==> src/rtl/fir_decimator_fifo.sv <==
// Decimates the FIR output stream, rescales each kept sample with an arithmetic shift
// and saturation, and buffers the results in a show-ahead FIFO behind a valid/ready port.
module fir_decimator_fifo #(
  parameter int DATA_W = 32,
  parameter int OUT_W  = 16,
  parameter int SHIFT  = 16,
  parameter int DECIM  = 4,
  parameter int DEPTH  = 16
) (
  input  logic                     clk,
  input  logic                     reset,
  input  logic [DATA_W-1:0]        fir_y,
  input  logic                     in_valid,
  output logic [OUT_W-1:0]         out_data,
  output logic                     out_valid,
  input  logic                     out_ready,
  output logic [$clog2(DEPTH):0]   fifo_count,
  output logic                     overflow,
  input  logic                     clear_overflow
);

  localparam int AW   = $clog2(DEPTH);
  localparam int CW   = AW + 1;
  localparam int PH_W = (DECIM > 1) ? $clog2(DECIM) : 1;

  localparam logic signed [DATA_W-1:0] SAT_MAX = {{(DATA_W-OUT_W+1){1'b0}}, {(OUT_W-1){1'b1}}};
  localparam logic signed [DATA_W-1:0] SAT_MIN = {{(DATA_W-OUT_W+1){1'b1}}, {(OUT_W-1){1'b0}}};

  // Down-counter of samples still to skip; a sample is kept when it reads zero.
  logic [PH_W-1:0] skip_cnt;
  logic            keep;

  logic signed [DATA_W-1:0] shifted;
  logic [OUT_W-1:0]         sat_val;

  logic             st_valid;
  logic [OUT_W-1:0] st_data;

  logic [OUT_W-1:0] mem [DEPTH];
  logic [AW-1:0]    wr_ptr;
  logic [AW-1:0]    rd_ptr;
  logic [AW-1:0]    rd_next;

  logic             pop;
  logic             wr_ok;
  logic             drop;
  logic [OUT_W-1:0] head_n;
  logic [CW-1:0]    count_n;

  assign keep    = in_valid && (skip_cnt == '0);
  assign shifted = $signed(fir_y) >>> SHIFT;

  always_comb begin
    sat_val = shifted[OUT_W-1:0];
    if (shifted > SAT_MAX)
      sat_val = SAT_MAX[OUT_W-1:0];
    else if (shifted < SAT_MIN)
      sat_val = SAT_MIN[OUT_W-1:0];
  end

  always_ff @(posedge clk) begin
    if (reset) begin
      skip_cnt <= '0;
      st_valid <= 1'b0;
      st_data  <= '0;
    end else begin
      if (in_valid)
        skip_cnt <= (skip_cnt == '0) ? PH_W'(DECIM - 1) : skip_cnt - 1'b1;
      st_valid <= keep;
      if (keep)
        st_data <= sat_val;
    end
  end

  assign out_valid = (fifo_count != '0);
  assign pop       = out_valid && out_ready;
  assign drop      = st_valid && (fifo_count == CW'(DEPTH)) && !pop;
  assign wr_ok     = st_valid && !drop;
  assign rd_next   = rd_ptr + AW'(1);

  always_comb begin
    count_n = fifo_count;
    if (wr_ok && !pop)
      count_n = fifo_count + CW'(1);
    else if (pop && !wr_ok)
      count_n = fifo_count - CW'(1);
  end

  // out_data is a register so it can hold the last head once the FIFO drains.
  always_comb begin
    head_n = out_data;
    if (pop) begin
      if (fifo_count > CW'(1))
        head_n = mem[rd_next];
      else if (wr_ok)
        head_n = st_data;
    end else if (fifo_count == '0 && wr_ok) begin
      head_n = st_data;
    end
  end

  always_ff @(posedge clk) begin
    if (!reset && wr_ok)
      mem[wr_ptr] <= st_data;
  end

  always_ff @(posedge clk) begin
    if (reset) begin
      wr_ptr     <= '0;
      rd_ptr     <= '0;
      fifo_count <= '0;
      out_data   <= '0;
      overflow   <= 1'b0;
    end else begin
      if (wr_ok)
        wr_ptr <= wr_ptr + AW'(1);
      if (pop)
        rd_ptr <= rd_next;
      fifo_count <= count_n;
      out_data   <= head_n;
      if (drop)
        overflow <= 1'b1;
      else if (clear_overflow)
        overflow <= 1'b0;
    end
  end

endmodule

==> config.mk <==
export PLATFORM = asap7
export DESIGN_NAME = fir_decimator_fifo
export DESIGN_NICKNAME = d
export VERILOG_FILES = /design/src/rtl/fir_decimator_fifo.sv
export SDC_FILE = /design/constraint.sdc
export NUM_CORES = 1
export LEC_CHECK = 0
export ABC_AREA = 1
export BUFFER_PORTS_ARGS = -buffer_cell BUFx2_ASAP7_75t_R
export CAP_MARGIN = 15
export CORE_MARGIN = 0.75
export CORE_UTILIZATION = 67
export CORNER = TC
export CTS_CLUSTER_DIAMETER = 40
export DETAILED_ROUTE_END_ITERATION = 6
export GPL_TIMING_DRIVEN = 0
export HOLD_SLACK_MARGIN = 12.0
export PLACE_DENSITY = 0.95
export SETUP_SLACK_MARGIN = 30.0
export SLEW_MARGIN = 10
export SYNTH_ARGS = -nofsm -noshare
export SYNTH_HDL_FRONTEND = slang
export SYNTH_SLANG_ARGS = --single-unit
==> constraint.sdc <==
# times in ps, capacitances in fF
create_clock -name clk -period 901 [get_ports clk]
set_input_delay 135.15 -clock clk [delete_from_list [all_inputs] [get_ports clk]]
set_output_delay 135.15 -clock clk [all_outputs]
set_load 5 [all_outputs]
==> impl_metrics.py, run 1 <==
metrics = {
    "floorplan": {
        "die_area_sq_um": 379,
        "die_h_microns": 19.5,
        "io_pins": 60,
        "fp.dieW_microns": 19.5,
        "rows": 66,
        "start_util_pct": 67.8,
        "core_area_sq_um": 319,
    },
    "run": {
        "cap_violations": 0,
    },
    "sta": {
        "finalCritPeriodShare_pct": 47.1,
        "finalCriticalPeriod_ps": 424,
        "maxSlewHeadroom_pct": 58.9,
        "final.setup.worst_slack_ps": 477,
        "tightest_slew_ps": 132,
        "max_freq_mhz": 2360,
        "hold_viol_final": 0,
        "drv_slew": 0,
        "grt_setup_unrepaired": "no",
        "setup_tns_ps": 0,
        "clock-skew-final_ps": 6.98,
        "setup_viol": 0,
    },
    "cells_and_area": {
        "num_antenna_cells": 0,
        "regArea_sq_um": 88.9,
        "n_fill_cell": 1481,
        "area_growth_pct": 7.17,
        "nNetsFinal": 1733,
        "layout-drive-gt1-share_pct": 32.2,
        "multi_input_area_sq_um": 111,
    },
    "setup_path": {
        "critPathCaptureType": "primary output",
        "cp.arrival_ps": 289,
        "critPathRequiredTime_ps": 766,
        "reg2regPathDepth": 8,
        "worstPathMaxFanout": 5,
        "path_cells": "NAND2x2 > NOR2x2 > NAND2x2 > BUFx2",
        "path_common_cell": "NAND2x2",
        "cp_slowest_cell": "DFFHQNx1",
        "startpoint_type": "register",
        "crit_path_max_incr_delay_ps": 76,
        "worstSetupPathType": "reg2out",
    },
    "drt": {
        "vias": 14800,
        "first_pass_iters": 4,
        "top_layer_used": "M6",
        "post_drt_wl_per_cell_microns": 2.67,
        "viasPerCell": 8.00,
        "drtAntennaViolNets": 0,
        "routed_wl_microns": 4940,
        "route.m4.wl_microns": 770,
        "wl_m2_microns": 1590,
        "drc_errors": 0,
        "dr_wl_m3_microns": 2450,
        "drt-initial-drc-count": 272,
    },
    "hold_path": {
        "min_path_type": "reg2reg",
        "hold-path-cell-count": 1,
    },
    "synthesis": {
        "yosysWarnings": 1,
        "netlist.area_leader.share_pct": 41.1,
        "syn_area_per_cell_sq_um": 0.134,
        "syn_area_sq_um": 217,
        "yosysTopAreaCell": "DFFHQNx1",
        "async_flop_share_pct": 0,
        "ys_dominant_reg_cell": "DFFHQNx1",
        "synth_seq_cells": 305,
        "synth_cell_types": 27,
        "netlist_instances": 1615,
        "ys_top_cells_by_area": "DFFHQNx1, OA21x2, NAND2x1",
        "ys_seq_area_share_pct": 41.1,
        "syn_nets": 1652,
    },
    "pwr": {
        "p_int_uw": 853,
        "p_sw_share_pct": 40.9,
        "pwr-share-comb_pct": 45.3,
        "p_clk_share_pct": 21.6,
        "leakage_nw": 230,
        "ir_drop_uv": 2710,
        "power_switching_uw": 591,
        "p_seq_share_pct": 33.1,
        "powerDensity_nw_per_um2": 6230,
    },
    "grt": {
        "grt_pass1_wl_microns": 7390,
        "grt_start_max_net_pins": 12,
        "grt_usage_pct": 15.5,
        "gr-total-overflow": 0,
        "grt_pass1_vias": 13600,
    },
    "clock_tree": {
        "cts_buffer_depth": 3,
        "root_buffer": "BUFx4",
        "cts_buffers": 37,
        "tritoncts": "done",
        "hold_buffers": 0,
        "cts.sinks": 305,
        "ctsResizeCount": 0,
        "clk_latency_ps": 95,
        "cts_setup_buffers": 0,
        "h-tree-depth": 2,
        "clk_pin_slew_ps": 16,
    },
    "run_status": {
        "run_status": "completed",
    },
    "placed_design": {
        "dp_slack_ps": 490,
        "gp_congestion": 0.603,
        "dp_hpwl_microns": 3600,
        "portBuffers": 42,
    },
}
==> cells by family after synthesis <==
| family | after synthesis | share of synthesized area, % |
|---|---|---|
| AND/OR/NAND/NOR | 519 | 21.7 |
| flip-flops | 305 | 41.1 |
| AO/OA/AOI/OAI | 569 | 29.3 |
| XOR/XNOR | 6 | 0.444 |
| buffers and inverters | 216 | 7.45 |
==> power groups by stage <==
stage	logic, mW	registers (mW)	clock network [mW]
global placement	0.636	0.491	0
global route	0.674	0.480	0.323
detailed placement	0.644	0.491	0
floorplan	0.541	0.489	0
finish	0.654	0.479	0.312
CTS	0.646	0.479	0.310
==> synth_stat cells (6+ instances only) <==
cell type	number
AOI22x1	26
AND3x1	28
AND2x2	6
BUFx12f	9
NOR2x1	170
AOI211x1	17
INVx1	90
NOR3x1	7
BUFx2	77
XOR2x2	6
NAND2x1	286
OA21x2	291
BUFx6f	13
OAI21x1	92
AO21x1	50
OAI22x1	36
NAND2x2	15
DFFHQNx1	305
BUFx3	23
AOI21x1	57
==> area by class of cell <==
| cell class | count | area share (%) |
|---|---|---|
| Buffer | 123 | 5.17 |
| Tap cell | 132 | 1.66 |
| Multi-Input combinational cell | 1094 | 48.0 |
| Timing Repair Buffer | 42 | 1.32 |
| Clock buffer | 63 | 3.71 |
| Inverter | 93 | 1.78 |
| Sequential cell | 305 | 38.3 |
==> worst max-delay path: cells and delay by family, from the launching register on <==
kind / cells / cell delay (ps)
flops: 1 / 76
simple gates: 3 / 84
buf+inv: 1 / 33
==> routing by layer <==
layer / global-route usage, % / up-vias
M7: 0 / -
M6: 0 / 0
M5: 3.27 / 3
M4: 5.26 / 139
M3: 32.5 / 1163
M2: 34.5 / 8022
M1: - / 5498
==> cells in the final DEF (no fill, tap or decap) <==
master    synthesis  layout
AND2x2            6       6
AND2x4            1       1
AND3x1           28      28
AO21x1           50      50
AOI211x1         17      17
AOI21x1          57      57
AOI22x1          26      26
BUFx10            0       1
BUFx12f           9       9
BUFx2            77     133
BUFx3            23      23
BUFx4             0       5
BUFx4f            1      12
BUFx6f           13      13
BUFx8             0      32
DFFHQNx1        305     305
INVx1            90      90
INVx2             2       2
INVx3             1       1
NAND2x1         286     286
NAND2x2          15      15
NAND3x1           2       2
NOR2x1          170     170
NOR2x2            1       1
NOR3x1            7       7
OA21x2          291     291
OAI21x1          92      92
OAI22x1          36      36
OR2x2             3       3
XOR2x2            6       6
==> worst paths after layout <==
path,from,endpoint,slack [ps]
max,fifo_count[1],out_valid,477
min,skip_cnt[1],st_valid,63
max reg2reg,fifo_count[1],mem[11][12],542
min reg2reg,skip_cnt[1],st_valid,63
==> metrics by stage <==
stage	utilization, %	hold slack, ps	power (mW)	cell area, sq um	instances
after global routing	72.6	60.7	1.48	232	1852
after detailed placement	69.9	64.8	1.14	223	1789
final	72.6	63.0	1.45	232	1852
after floorplan	-	60.6	1.03	217	1615
after global placement	69.9	64.0	1.13	223	1789
after CTS	72.6	62.6	1.43	232	1852
==> flip-flops by register name, indices dropped and copies added (netlist names), 2 cells and up <==
register,cells
fifo_count,5
skip_cnt,2
mem,256
out_data,16
st_data,16
wr_ptr,4
rd_ptr,4
Note: power is estimated with default switching activity, not from simulation.
==> run 2: changes to the inputs <==
--- a/config.mk
+++ b/config.mk
@@ -5,17 +5,17 @@
 export SDC_FILE = /design/constraint.sdc
 export NUM_CORES = 1
 export LEC_CHECK = 0
-export ABC_AREA = 1
+export ABC_AREA = 0
 export BUFFER_PORTS_ARGS = -buffer_cell BUFx2_ASAP7_75t_R
 export CAP_MARGIN = 15
 export CORE_MARGIN = 0.75
-export CORE_UTILIZATION = 67
+export CORE_UTILIZATION = 62
 export CORNER = TC
 export CTS_CLUSTER_DIAMETER = 40
 export DETAILED_ROUTE_END_ITERATION = 6
 export GPL_TIMING_DRIVEN = 0
 export HOLD_SLACK_MARGIN = 12.0
-export PLACE_DENSITY = 0.95
+export PLACE_DENSITY = 0.92
 export SETUP_SLACK_MARGIN = 30.0
 export SLEW_MARGIN = 10
 export SYNTH_ARGS = -nofsm -noshare
==> constraint.sdc (replaced) <==
# times in ps, capacitances in fF
create_clock -name clk -period 425 [get_ports clk]
set_input_delay 63.75 -clock clk [delete_from_list [all_inputs] [get_ports clk]]
set_output_delay 63.75 -clock clk [all_outputs]
set_load 5 [all_outputs]
==> run 2 against run 1 <==
Effect of this change: critical path depth unchanged; total power up 75%; count of clock-buffer cells in the layout unchanged; largest cell class unchanged; clock power is 120% higher; worst hold slack worse by 45 ps; critical endpoint unchanged; synthesized cell count is 8.2% lower; register-to-register slack got worse by 480 ps.
==> impl_metrics.py, run 2 <==
metrics = {
    "run_status": {
        "run_status": "completed",
    },
    "clock_tree": {
        "clk_pin_slew_ps": 17,
        "clk_latency_ps": 95,
        "cts_buffer_depth": 3,
        "tritoncts": "done",
        "h-tree-depth": 2,
        "root_buffer": "BUFx4",
        "cts_buffers": 36,
        "ctsResizeCount": 0,
        "cts.sinks": 305,
    },
    "sta": {
        "hold_viol_final": 0,
        "finalCriticalPeriod_ps": 370,
        "max_freq_mhz": 2700,
        "tightest_slew_ps": 120,
        "finalCritPeriodShare_pct": 87.0,
        "maxSlewHeadroom_pct": 62.6,
        "setup_viol": 0,
        "clock-skew-final_ps": 6.64,
        "setup_tns_ps": 0,
        "drv_slew": 0,
        "grt_setup_unrepaired": "no",
    },
    "setup_path": {
        "crit_path_max_incr_delay_ps": 76,
        "critPathCaptureType": "primary output",
        "r2r_end": "out_data[15]",
        "critPathRequiredTime_ps": 361,
        "startpoint_type": "register",
        "reg2regPathDepth": 8,
        "worstPathMaxFanout": 7,
        "cp_num_buf_inv": 2,
        "worstSetupPathType": "reg2out",
        "crit_family": "simple AND/OR/NAND/NOR gates",
        "path_cells": "AND4x2 > AND2x2 > INVx2 > BUFx2",
        "cp_slowest_cell": "DFFHQNx1",
        "cp.depth": 4,
        "cp.arrival_ps": 306,
        "r2r_setup_slack_ps": 60,
        "cp-endpoint": "out_valid",
        "rr_startpoint": "rd_ptr[1]",
        "critPathLaunch": "fifo_count[0]",
    },
    "synthesis": {
        "netlist.area_leader.share_pct": 42.4,
        "syn_area_per_cell_sq_um": 0.142,
        "ys_dominant_reg_cell": "DFFHQNx1",
        "syn_area_sq_um": 210,
        "yosysTopAreaCell": "DFFHQNx1",
        "synth_seq_cells": 305,
        "yosysWarnings": 1,
        "syn_nets": 1519,
        "async_flop_share_pct": 0,
        "netlist_instances": 1482,
        "ys_seq_area_share_pct": 42.4,
        "ys_top_cells_by_area": "DFFHQNx1, AOI21x1, AND2x2",
        "yosys-top-cells-count": "DFFHQNx1, AND2x2, AOI21x1",
        "synth_cell_types": 40,
        "yosysMostFrequentCell": "DFFHQNx1",
    },
    "grt": {
        "grt_start_max_net_pins": 13,
        "grt_pass1_wl_microns": 7180,
        "grt_usage_pct": 14.7,
        "grt_pass1_vias": 13200,
        "gr-total-overflow": 0,
    },
    "cells_and_area": {
        "final_common_cell": "DFFHQNx1",
        "largest_reg_flops": 256,
        "num_antenna_cells": 0,
        "nNetsFinal": 1621,
        "regMostFlops": "mem",
        "layout-drive-gt1-share_pct": 48.5,
        "reg_top3": "mem x256, out_data x16, st_data x16",
        "final_util_pct": 68.5,
        "area_growth_pct": 8.35,
        "final_cell_mix": "DFFHQNx1, AND2x2, AOI21x1",
    },
    "floorplan": {
        "rows": 67,
        "start_util_pct": 63.2,
        "die_h_microns": 19.9,
        "fp.dieW_microns": 19.9,
        "io_pins": 60,
        "die_area_sq_um": 396,
        "core_area_sq_um": 332,
    },
    "drt": {
        "drt-initial-drc-count": 302,
        "post_drt_wl_per_cell_microns": 2.73,
        "routed_wl_microns": 4760,
        "drc_errors": 0,
        "wl_m2_microns": 1600,
        "drtAntennaViolNets": 0,
        "viasPerCell": 8.29,
        "top_layer_used": "M6",
        "first_pass_iters": 4,
        "dr_wl_m3_microns": 2390,
        "vias": 14500,
        "route.m4.wl_microns": 635,
    },
    "pwr": {
        "fin_total_pwr_mw": 2.53,
        "powerDensity_nw_per_um2": 11100,
        "leakage_nw": 250,
        "ir_drop_uv": 4360,
    },
    "hold_path": {
        "min_path_type": "in2reg",
    },
    "placed_design": {
        "gp_congestion": 0.652,
        "dp_hpwl_microns": 3560,
        "portBuffers": 42,
    },
    "run": {
        "cap_violations": 0,
    },
}
==> run 2: cell count changes in the layout (fill, tap and decap cells not counted), sizes merged, moves of 38 or more <==
cell	change
NOR2	-147
OA21	-259
BUF	+39
NAND2	-239
OA22	+38
INV	-47
AND2	+284
OAI21	-86
AOI21	+188
OA211	+62
==> run 2: worst min-delay path by stage <==
stage | start | endpoint | depth (start not counted)
finish | fir_y[31] | st_data[15] | 3
global route | fir_y[18] | st_data[2] | 3
CTS | fir_y[16] | st_data[0] | 3
detailed placement | mem[9][7] | mem[9][7] | 1
global placement | mem[4][2] | mem[4][2] | 1
floorplan | mem[13][13] | mem[13][13] | 1
==> run 2: repair_timing <==
action / 4_1_cts / 5_1_grt
hold buffers: 22 / 0
setup buffers: 0 / 0
endpoints found under the setup margin: 0 / 0
endpoints found under the hold margin: 20 / 0
==> run 2: layout make-up <==
cell class	instances	area, sq um
well taps	134	3.91
clock buffers	63	8.97
inverters	46	2.06
repair buffers	64	4.67
flip-flops and latches	305	88.9
fillers	1492	105
multi-input cells	991	105
plain buffers	140	13.6
==> run 2: stage by stage <==
| stage | cells | setup WS (ps) | hold WS [ps] | cell area, sq um |
|---|---|---|---|---|
| 2_1_floorplan | 1482 | 104 | 50.1 | 210 |
| 3_3_place_gp | 1658 | 74.6 | 51.1 | 217 |
| 3_5_place_dp | 1658 | 72.7 | 51.7 | 217 |
| 4_1_cts | 1743 | 55.3 | 14.4 | 227 |
| 5_1_grt | 1743 | 44.2 | 12.4 | 227 |
| 6_report | 1743 | 55.1 | 17.8 | 227 |
==> run 2: power by group <==
group          total (mW)  switching (mW)  internal [mW]
clock               0.684           0.300          0.384
combinational       0.829           0.446          0.383
sequential           1.01          0.0507          0.963
total                2.53           0.796           1.73
==> run 2: cells by family after synthesis <==
group                  synth area share [%]
AO/OA/AOI/OAI                          28.8
AND/OR/NAND/NOR                        20.7
flip-flops                             42.4
buffers and inverters                  7.46
XOR/XNOR                              0.688
==> run 2: worst reg2reg max path: cells and delay by family (launching register included) <==
kind                   cells  stage delay (ps)
AOI/OAI and AO/OA          3              111
and+or+nand+nor            2               58
buffers and inverters      3              129
DFF                        1               59
==> run 2: metal layers <==
| metal | GRT usage, % | vias to the layer above |
|---|---|---|
| M7 | 0 | - |
| M6 | 0 | 0 |
| M5 | 3.12 | 4 |
| M4 | 3.67 | 124 |
| M3 | 31.0 | 1121 |
| M2 | 33.3 | 7911 |
| M1 | - | 5293 |
==> run 3: changes to the inputs <==
--- a/config.mk
+++ b/config.mk
@@ -11,9 +11,7 @@
 export CORE_MARGIN = 0.75
 export CORE_UTILIZATION = 62
 export CORNER = TC
-export CTS_CLUSTER_DIAMETER = 40
 export DETAILED_ROUTE_END_ITERATION = 6
-export GPL_TIMING_DRIVEN = 0
 export HOLD_SLACK_MARGIN = 12.0
 export PLACE_DENSITY = 0.92
 export SETUP_SLACK_MARGIN = 30.0
==> run 3 against run 2 <==
Effect of this change: design area decreased by 5.1%; critical path depth increased by 2; total power decreased by 2.8%; final cell count decreased by 6.7%; clock power decreased by 2.9%; critical path type is now reg2reg; critical endpoint is now out_data[12].
==> impl_metrics.py, run 3 (synthesis gave the netlist of run 2 again) <==
metrics = {
    "pwr": {
        "leakage_nw": 225,
        "fin_total_pwr_mw": 2.46,
        "powerDensity_nw_per_um2": 11400,
        "ir_drop_uv": 4130,
    },
    "hold_path": {
        "hold-path-cell-count": 4,
        "worstHoldEndpoint": "overflow",
        "hp-start": "clear_overflow",
        "min_path_type": "in2reg",
    },
    "sta": {
        "hold_viol_final": 0,
        "tightest_slew_ps": 167,
        "finalCritPeriodShare_pct": 91.1,
        "maxSlewHeadroom_pct": 47.9,
        "max_freq_mhz": 2580,
        "finalCriticalPeriod_ps": 387,
        "clock-skew-final_ps": 6.73,
        "setup_viol": 0,
        "grt_setup_unrepaired": "yes",
        "drv_slew": 0,
        "setup_tns_ps": 0,
        "final.setup.worst_slack_ps": 37.7,
    },
    "cells_and_area": {
        "largest_reg_flops": 256,
        "area_growth_pct": 2.85,
        "reg_top3": "mem x256, out_data x16, st_data x16",
        "regMostFlops": "mem",
        "final_cell_mix": "DFFHQNx1, AND2x2, AOI21x1",
        "nNetsFinal": 1504,
        "final_common_cell": "DFFHQNx1",
        "layout-drive-gt1-share_pct": 44.6,
        "num_antenna_cells": 0,
    },
    "setup_path": {
        "reg2regPathDepth": 6,
        "worstSetupPathType": "reg2reg",
        "cp.arrival_ps": 462,
        "startpoint_type": "register",
        "r2r_setup_slack_ps": 38,
        "rr_startpoint": "rd_ptr[1]",
        "worstPathMaxFanout": 20,
        "r2r_end": "out_data[12]",
        "critPathCaptureType": "register",
        "critPathRequiredTime_ps": 500,
    },
    "placed_design": {
        "dp_slack_ps": 43.9,
        "gp_congestion": 0.581,
        "portBuffers": 43,
        "dp_hpwl_microns": 2760,
    },
    "grt": {
        "grt_usage_pct": 12.5,
        "gr-total-overflow": 0,
        "grt_pass1_wl_microns": 6350,
        "grt_start_max_net_pins": 41,
        "grt_pass1_vias": 12600,
    },
    "drt": {
        "first_pass_iters": 6,
        "post_drt_wl_per_cell_microns": 2.49,
        "drc_errors": 0,
        "viasPerCell": 8.30,
        "drtAntennaViolNets": 0,
        "routed_wl_microns": 4050,
        "drt-initial-drc-count": 296,
        "vias": 13500,
    },
    "floorplan": {
        "die_area_sq_um": 396,
        "core_area_sq_um": 332,
        "fp.dieW_microns": 19.9,
        "start_util_pct": 63.2,
        "die_h_microns": 19.9,
        "rows": 67,
        "io_pins": 60,
    },
    "clock_tree": {
        "h-tree-depth": 2,
        "root_buffer": "BUFx4",
        "cts_buffer_depth": 3,
        "cts_setup_buffers": 0,
        "clk_pin_slew_ps": 15,
        "cts.sinks": 305,
        "clk_latency_ps": 94,
        "cts_buffers": 36,
        "tritoncts": "done",
    },
    "run": {
        "cap_violations": 0,
    },
    "run_status": {
        "run_status": "completed",
    },
}
[run 3: cell count changes in the layout (fill, tap and decap cells not counted), sizes merged]
cell,previous run,this run
BUF,267,150
[run 3: per-stage QoR]
stage                     utilization (%)  instances  cell area [sq um]  hold slack, ps
after floorplan                         -       1482                210            50.1
after global placement               62.0       1544                206            51.2
after detailed placement             62.0       1544                206            51.6
after CTS                            65.0       1626                216            12.9
after global routing                 65.0       1626                216            12.5
final                                65.0       1626                216            15.5
[run 3: per-layer routing]
layer | vias to the layer above | wire length, microns | share of wire [%] | GRT usage [%]
M5 | 0 | 84 | 2.1 | 2.19
M1 | 5059 | - | - | -
M4 | 93 | 517 | 13 | 2.68
M7 | - | 0 | 0 | 0
M6 | 0 | 0 | 0 | 0
M2 | 7388 | 1390 | 34 | 28.7
M3 | 949 | 2060 | 51 | 26.7
[run 3: worst max-delay path by stage]
stage          cells after the start     startpoint            to
5_1_grt                            6  fifo_count[3]    mem[8][12]
3_3_place_gp                       7      out_ready    mem[0][10]
3_5_place_dp                       7      out_ready    mem[0][11]
4_1_cts                            6  fifo_count[3]    mem[0][15]
6_report                           6      rd_ptr[1]  out_data[12]
2_1_floorplan                      8  fifo_count[0]   mem[12][14]
[run 3: cell type report]
class / count / area (sq um)
Fill cell: 1475 / 116
Multi-Input combinational cell: 991 / 105
Sequential cell: 305 / 89.0
Clock buffer: 63 / 8.72
Timing Repair Buffer: 87 / 6.94
Tap cell: 134 / 3.91
Inverter: 46 / 2.06
[run 3: worst max-delay path, stage by stage (launching register included)]
cell and delay, ps:
DFFHQNx2 75, NOR3x1 50, NOR2x1 89, OA211x2 77, AO21x1 26, AO221x1 33
OAI22x1 16
[run 3: what timing repair did]
item / 4_1_cts / 5_1_grt
endpoints found under the setup margin: 0 / 4
hold endpoints to repair: 18 / 0
hold buffers: 19 / 0
gates resized for setup: 0 / 1
[run 3: where the power goes]
group	switching, mW	internal (mW)
registers	0.0683	0.963
clock network	0.291	0.373
logic	0.394	0.366
